==> src/rtl/dense_layer_mac.sv <==
// dense_layer_mac: fixed-point dense (fully connected) layer. Each vector takes one signed
// 32x32 multiply-accumulate per cycle, walking the weight matrix row-major. Each row starts
// from its bias scaled up by FRAC_BITS. The accumulated sum is then shifted back down
// arithmetically and narrowed to 32 bits.
//
// Optional feature: define DENSE_LAYER_MAC_SATURATE_EN to clamp the narrowed result to the
// signed 32-bit range. When it is undefined, the result keeps the low 32 bits and wraps.
//
// Ports:
//   clk, rst_n           clock, asynchronous active-low reset
//   wr_en/wr_addr/wr_data parameter write; addr = row*(IN_LEN+1)+col, col=IN_LEN is the bias
//   in_valid/in_ready    input vector handshake; in_data packs x[c] at bits [c*32 +: 32]
//   out_valid/out_ready  result handshake; out_data packs out[r] at bits [r*32 +: 32]
module dense_layer_mac #(
  parameter int unsigned IN_LEN    = 3,
  parameter int unsigned OUT_LEN   = 3,
  parameter int unsigned FRAC_BITS = 16
) (
  input  logic                                    clk,
  input  logic                                    rst_n,
  input  logic                                    wr_en,
  input  logic [$clog2(OUT_LEN*(IN_LEN+1))-1:0]   wr_addr,
  input  logic [31:0]                             wr_data,
  input  logic                                    in_valid,
  output logic                                    in_ready,
  input  logic [32*IN_LEN-1:0]                    in_data,
  output logic                                    out_valid,
  input  logic                                    out_ready,
  output logic [32*OUT_LEN-1:0]                   out_data
);

  localparam int unsigned NParam = OUT_LEN * (IN_LEN + 1);
  localparam int unsigned AW     = $clog2(NParam);
  localparam int unsigned CW     = (IN_LEN > 1) ? $clog2(IN_LEN) : 1;
  localparam int unsigned RW     = (OUT_LEN > 1) ? $clog2(OUT_LEN) : 1;
  localparam logic [CW-1:0] ColLast = CW'(IN_LEN - 1);
  localparam logic [RW-1:0] RowLast = RW'(OUT_LEN - 1);

  typedef enum logic [1:0] {StIdle, StCompute, StDone} state_e;

  state_e             state_q, state_d;
  logic signed [31:0] mem_q [NParam];
  logic signed [31:0] x_q [IN_LEN];
  logic        [31:0] out_q [OUT_LEN];
  logic [CW-1:0]      col_q;
  logic [RW-1:0]      row_q;
  logic signed [63:0] acc_q;

  logic               wr_ok;
  logic signed [31:0] bias0;
  logic [AW-1:0]      w_idx;
  logic [AW-1:0]      nb_idx;
  logic signed [31:0] w_cur;
  logic signed [31:0] x_cur;
  logic signed [63:0] prod;
  logic signed [63:0] acc_sum;
  logic        [31:0] conv;
  logic               last_col;
  logic               last_row;

  // Bias in accumulator scale: sign-extend to 64 bits, then align with the products.
  function automatic logic signed [63:0] bias_ext(input logic signed [31:0] b);
    return $signed({{32{b[31]}}, b}) <<< FRAC_BITS;
  endfunction

  always_comb begin
    wr_ok    = wr_en && (state_q == StIdle) && (32'(wr_addr) < NParam);
    // A bias-0 write on the accepting edge must already be seen by the accumulator load.
    bias0    = (wr_ok && (wr_addr == AW'(IN_LEN))) ? wr_data : mem_q[AW'(IN_LEN)];
    last_col = (col_q == ColLast);
    last_row = (row_q == RowLast);
    w_idx    = AW'(32'(row_q) * (IN_LEN + 1) + 32'(col_q));
    // On the last row the reload value is unused; point at a valid entry anyway.
    nb_idx   = last_row ? AW'(IN_LEN) : AW'((32'(row_q) + 1) * (IN_LEN + 1) + IN_LEN);
    w_cur    = mem_q[w_idx];
    x_cur    = x_q[col_q];
    prod     = $signed({{32{w_cur[31]}}, w_cur}) * $signed({{32{x_cur[31]}}, x_cur});
    acc_sum  = acc_q + prod;
  end

`ifdef DENSE_LAYER_MAC_SATURATE_EN
  logic signed [63:0] shifted;
  always_comb begin
    shifted = acc_sum >>> FRAC_BITS;
    // Bits 63..31 all equal means the value fits in signed 32 bits.
    if (!(&shifted[63:31]) && (|shifted[63:31])) begin
      conv = shifted[63] ? 32'h8000_0000 : 32'h7FFF_FFFF;
    end else begin
      conv = shifted[31:0];
    end
  end
`else
  always_comb begin
    conv = 32'(acc_sum >>> FRAC_BITS);
  end
`endif

  always_comb begin
    state_d = state_q;
    unique case (state_q)
      StIdle:    if (in_valid) state_d = StCompute;
      StCompute: if (last_col && last_row) state_d = StDone;
      StDone:    if (out_ready) state_d = StIdle;
      default:   state_d = StIdle;
    endcase
  end

  always_comb begin
    in_ready  = (state_q == StIdle);
    out_valid = (state_q == StDone);
    out_data  = '0;
    for (int r = 0; r < int'(OUT_LEN); r++) begin
      out_data[r*32 +: 32] = out_q[r];
    end
  end

  always_ff @(posedge clk or negedge rst_n) begin
    if (!rst_n) begin
      state_q <= StIdle;
      acc_q   <= '0;
      row_q   <= '0;
      col_q   <= '0;
      for (int i = 0; i < int'(NParam); i++) mem_q[i] <= '0;
      for (int c = 0; c < int'(IN_LEN); c++) x_q[c] <= '0;
      for (int r = 0; r < int'(OUT_LEN); r++) out_q[r] <= '0;
    end else begin
      state_q <= state_d;
      unique case (state_q)
        StIdle: begin
          if (wr_ok) mem_q[wr_addr] <= wr_data;
          if (in_valid) begin
            for (int c = 0; c < int'(IN_LEN); c++) x_q[c] <= in_data[c*32 +: 32];
            row_q <= '0;
            col_q <= '0;
            acc_q <= bias_ext(bias0);
          end
        end
        StCompute: begin
          if (last_col) begin
            out_q[row_q] <= conv;
            acc_q        <= bias_ext(mem_q[nb_idx]);
            col_q        <= '0;
            row_q        <= last_row ? '0 : row_q + 1'b1;
          end else begin
            acc_q <= acc_sum;
            col_q <= col_q + 1'b1;
          end
        end
        default: ;
      endcase
    end
  end

endmodule

==> config.mk <==
export PLATFORM = ihp-sg13g2
export DESIGN_NAME = dense_layer_mac
export DESIGN_NICKNAME = d
export VERILOG_FILES = /design/src/rtl/dense_layer_mac.sv
export SDC_FILE = /design/constraint.sdc
export NUM_CORES = 2
export LEC_CHECK = 0
export ABC_AREA = 1
export ABC_CLOCK_PERIOD_IN_PS = 6700
export BUFFER_PORTS_ARGS = -buffer_cell sg13g2_buf_2
export CAP_MARGIN = 25
export CORE_MARGIN = 18
export CORE_UTILIZATION = 65
export DETAILED_ROUTE_END_ITERATION = 16
export GPL_TIMING_DRIVEN = 0
export HOLD_SLACK_MARGIN = 0.08
export PLACE_DENSITY = 0.9
export SYNTH_ARGS = -nofsm -noshare
export SYNTH_HDL_FRONTEND = slang
export SYNTH_SLANG_ARGS = --single-unit
==> constraint.sdc <==
create_clock -name clk -period 6.7 [get_ports clk]
set_clock_uncertainty 0.05 [all_clocks]
set_input_delay 0.335 -clock clk [delete_from_list [all_inputs] [get_ports clk]]
set_output_delay 0.335 -clock clk [all_outputs]
set_load 0.02 [all_outputs]
==> run_results.csv <==
group,metric,value,unit
outcome,status,"finished with violations",
outcome,violations,"fanout limit, setup timing",
critical_path,critPathKind,"reg -> reg",
route,metal2_length,157,mm
global_route,grt_pass1_wl,565,mm
synthesis,synthesis.instances,9449,
synthesis,syn-num-nets,9586,
hold_path,worstHoldPathCells,3,
clock_network,path_clk_slew,0.03,ns
global_route,grt_max_degree,17,
global_route,overflow,0,
global_route,grt_pass1_vias,70900,
floorplan,start_util,65.5,%
finish,final_cell_mix,"1816 x nand2_1, 1195 x xor2_1, 1179 x buf_1, 869 x nor2_1, 734 x o21ai_1",
sta,slew_headroom,73.5,%
finish,syn_to_final_growth,15.9,%
sta,setup_ws,-1.45,ns
floorplan,coreArea,0.180,mm²
finish,final_net_count,11100,
route,vias,83300,
critical_path,reg2reg_depth,52,
floorplan,boundaryPins,235,
global_route,grt_usage,22.9,%
synthesis,synth_xor_area_share,22.0,%
critical_path,critical-path-slowest-cell,"buf_1",
sta,fin_crit_sh,122,%
floorplan,taps,0,
synthesis,synth_area,0.118,mm²
synthesis,synth_mux_area_share,0.890,%
placement,dp_hpwl,295,mm
hold_path,hp-class,"in -> reg",
floorplan,die_w,463,µm
sta,rsz0062_at_grt,"true",
placement,gp_congestion,0.566,
floorplan,die_area,0.214,mm²
critical_path,slowest_delay,0.26,ns
clock_network,cts_max_path_buffers,3,
sta,min_period,8.15,ns
clock_network,htreeDepth,4,
route,route.detailed.drc,0,
sta,max_freq,0.123,GHz
finish,final_cells,11000,
clock_network,numCtsBuffers,96,
critical_path,cp_common_cell,"xor2_1",
route,vias_per_cell,7.57,
clock_network,clkSinkCount,630,
synthesis,yosys.cell_types.count,35,
floorplan,rows,112,
critical_path,cp-end-kind,"flop",
route,wl,431,mm
synthesis,synth-compound-area-share,15.9,%
synthesis,ys_seq_area_share,26.1,%
critical_path,start_kind,"flop",
route,first_pass_iters,8,
route,antenna_left,0,
clock_network,cts_tree,"done",
synthesis,synth-simple-area-share,26.0,%
sta,worstMarginPinSlew,0.665,ns
finish,layout-drive-gt1-share,10.8,%
route,wl_per_cell,39.2,µm
finish,layout_commonest_cell,"nand2_1",
critical_path,crit_fanout,8,
sta,finalSetupViolations,103,
route,wl_metal4,109,mm
sta,hold_viol,0,
synthesis,synth_comb_area_leader,"simple AND/OR/NAND/NOR gates",
floorplan,die_h,463,µm
synthesis,synth_seq_cells,630,
route,dr_wl_metal3,156,mm
placement,place_inst,10200,
sta,drv_fanout,1,
synthesis,ys_warn_count,1,
global_route,grt_antenna_before_repair,0,
flow_run,maxCapViolCount,0,
critical_path,arrival,8.30,ns
sta,finalMaxSlewViolations,0,
clock_network,clk_latency,0.36,ns
route,dr.first_iter.drc_count,12000,
placement,io_buffers,232,
synthesis,syn_area_per_cell,12.5,µm²
clock_network,cts_root_buf,"buf_16",
critical_path,critPathRequiredTime,6.85,ns
==> routing by layer <==
layer | track usage (%) | share of wire, %
Metal2 | 52.4 | 37
Metal3 | 32.0 | 36
Metal4 | 9.75 | 25
Metal5 | 0.253 | 2.1
==> cell families (layout without fill, tap and decap cells) <==
| logic type | after synthesis | after routing |
|---|---|---|
| DFF | 630 | 630 |
| other | 0 | 1 |
| muxes | 58 | 58 |
| buffers and inverters | 1154 | 2710 |
| and+or+nand+nor | 3902 | 3902 |
| xor gates and xnor gates | 1789 | 1789 |
| AOI/OAI and AO/OA | 1916 | 1916 |
==> cells in the mapped netlist, drive strengths merged <==
master / instances / area share (%)
and2: 239 / 1.8
o21ai: 734 / 5.6
xor2: 1195 / 15
nor2: 929 / 5.8
nand3: 326 / 2.5
nor4: 3 / 0.028
inv: 589 / 2.8
mux2: 58 / 0.89
nand4: 1 / 0.0092
dfrbpq: 630 / 26
nor2b: 219 / 1.7
and3: 1 / 0.011
or2: 5 / 0.038
nand2b: 227 / 1.8
a21o: 306 / 3.3
a22oi: 58 / 0.53
a21oi: 784 / 6.0
nand3b: 8 / 0.086
a221oi: 34 / 0.42
buf: 565 / 6.4
nor3: 4 / 0.031
nand2: 1940 / 12
xnor2: 594 / 7.3
==> final cells by class <==
cell class	instances	area, µm²
fillers	6754	43400
clock buffers	97	4400
inverters	589	3400
multi-input cells	7665	77100
diodes	1	5.44
clock inverters	1	7.26
flip-flops and latches	630	30900
plain buffers	563	7640
repair buffers	1460	13600
==> timing repair <==
action                     4_1_cts  5_1_grt
setup endpoints to repair      130      111
pin swaps                      221      253
hold buffers                    46       36
hold endpoints to repair        46       36
gates resized for setup        328      151
setup buffers                  396      214
==> state kept, by name (all words and copies together) (netlist names) <==
name / flops
mem_q: 384
acc_q: 48
x_q: 96
out_data: 96
state_q: 2
row_q: 2
col_q: 2
==> through the flow <==
step | hold slack [ns] | utilization, % | cell area, µm² | setup TNS, ns | worst slack, ns
2_1_floorplan | 0.211 | - | 118000 | 0 | 1.44
3_3_place_gp | 0.221 | 66.7 | 120000 | -667.85 | -1.44
3_5_place_dp | 0.225 | 68.9 | 124000 | -391.25 | -3.95
4_1_cts | 0.0809 | 74.4 | 134000 | -1.54 | -0.144
5_1_grt | 0.0617 | 75.9 | 137000 | -102.43 | -1.47
6_report | 0.149 | 75.9 | 137000 | -86.09 | -1.45
==> final timing paths <==
path                                       endpoint                    from  slack [ns]
min in group asynchronous  out_data[50]$_DFFE_PN0P_                   rst_n        0.55
max in group asynchronous    mem_q[171]$_DFFE_PN0P_                   rst_n        4.85
hold / removal                  x_q[49]$_DFFE_PN0P_             in_data[49]        0.15
setup / recovery              acc_q[42]$_DFFE_PN0P_    col_q[0]$_DFFE_PN0P_       -1.45
setup reg to reg              acc_q[42]$_DFFE_PN0P_    col_q[0]$_DFFE_PN0P_       -1.45
hold reg to reg              mem_q[198]$_DFFE_PN0P_  mem_q[198]$_DFFE_PN0P_        0.24
==> worst max-delay path, delay by kind of cell (launching register included) <==
family                 cells  cell delay (ns)
AND/OR/NAND/NOR           12             1.19
AO/OA/AOI/OAI              4             0.43
flip-flops                 1             0.20
buffers and inverters     22             3.18
XOR/XNOR                  14             2.91
Power is not shown: default switching activity piles up to over one toggle a cycle in this logic, so the estimate is an artifact.
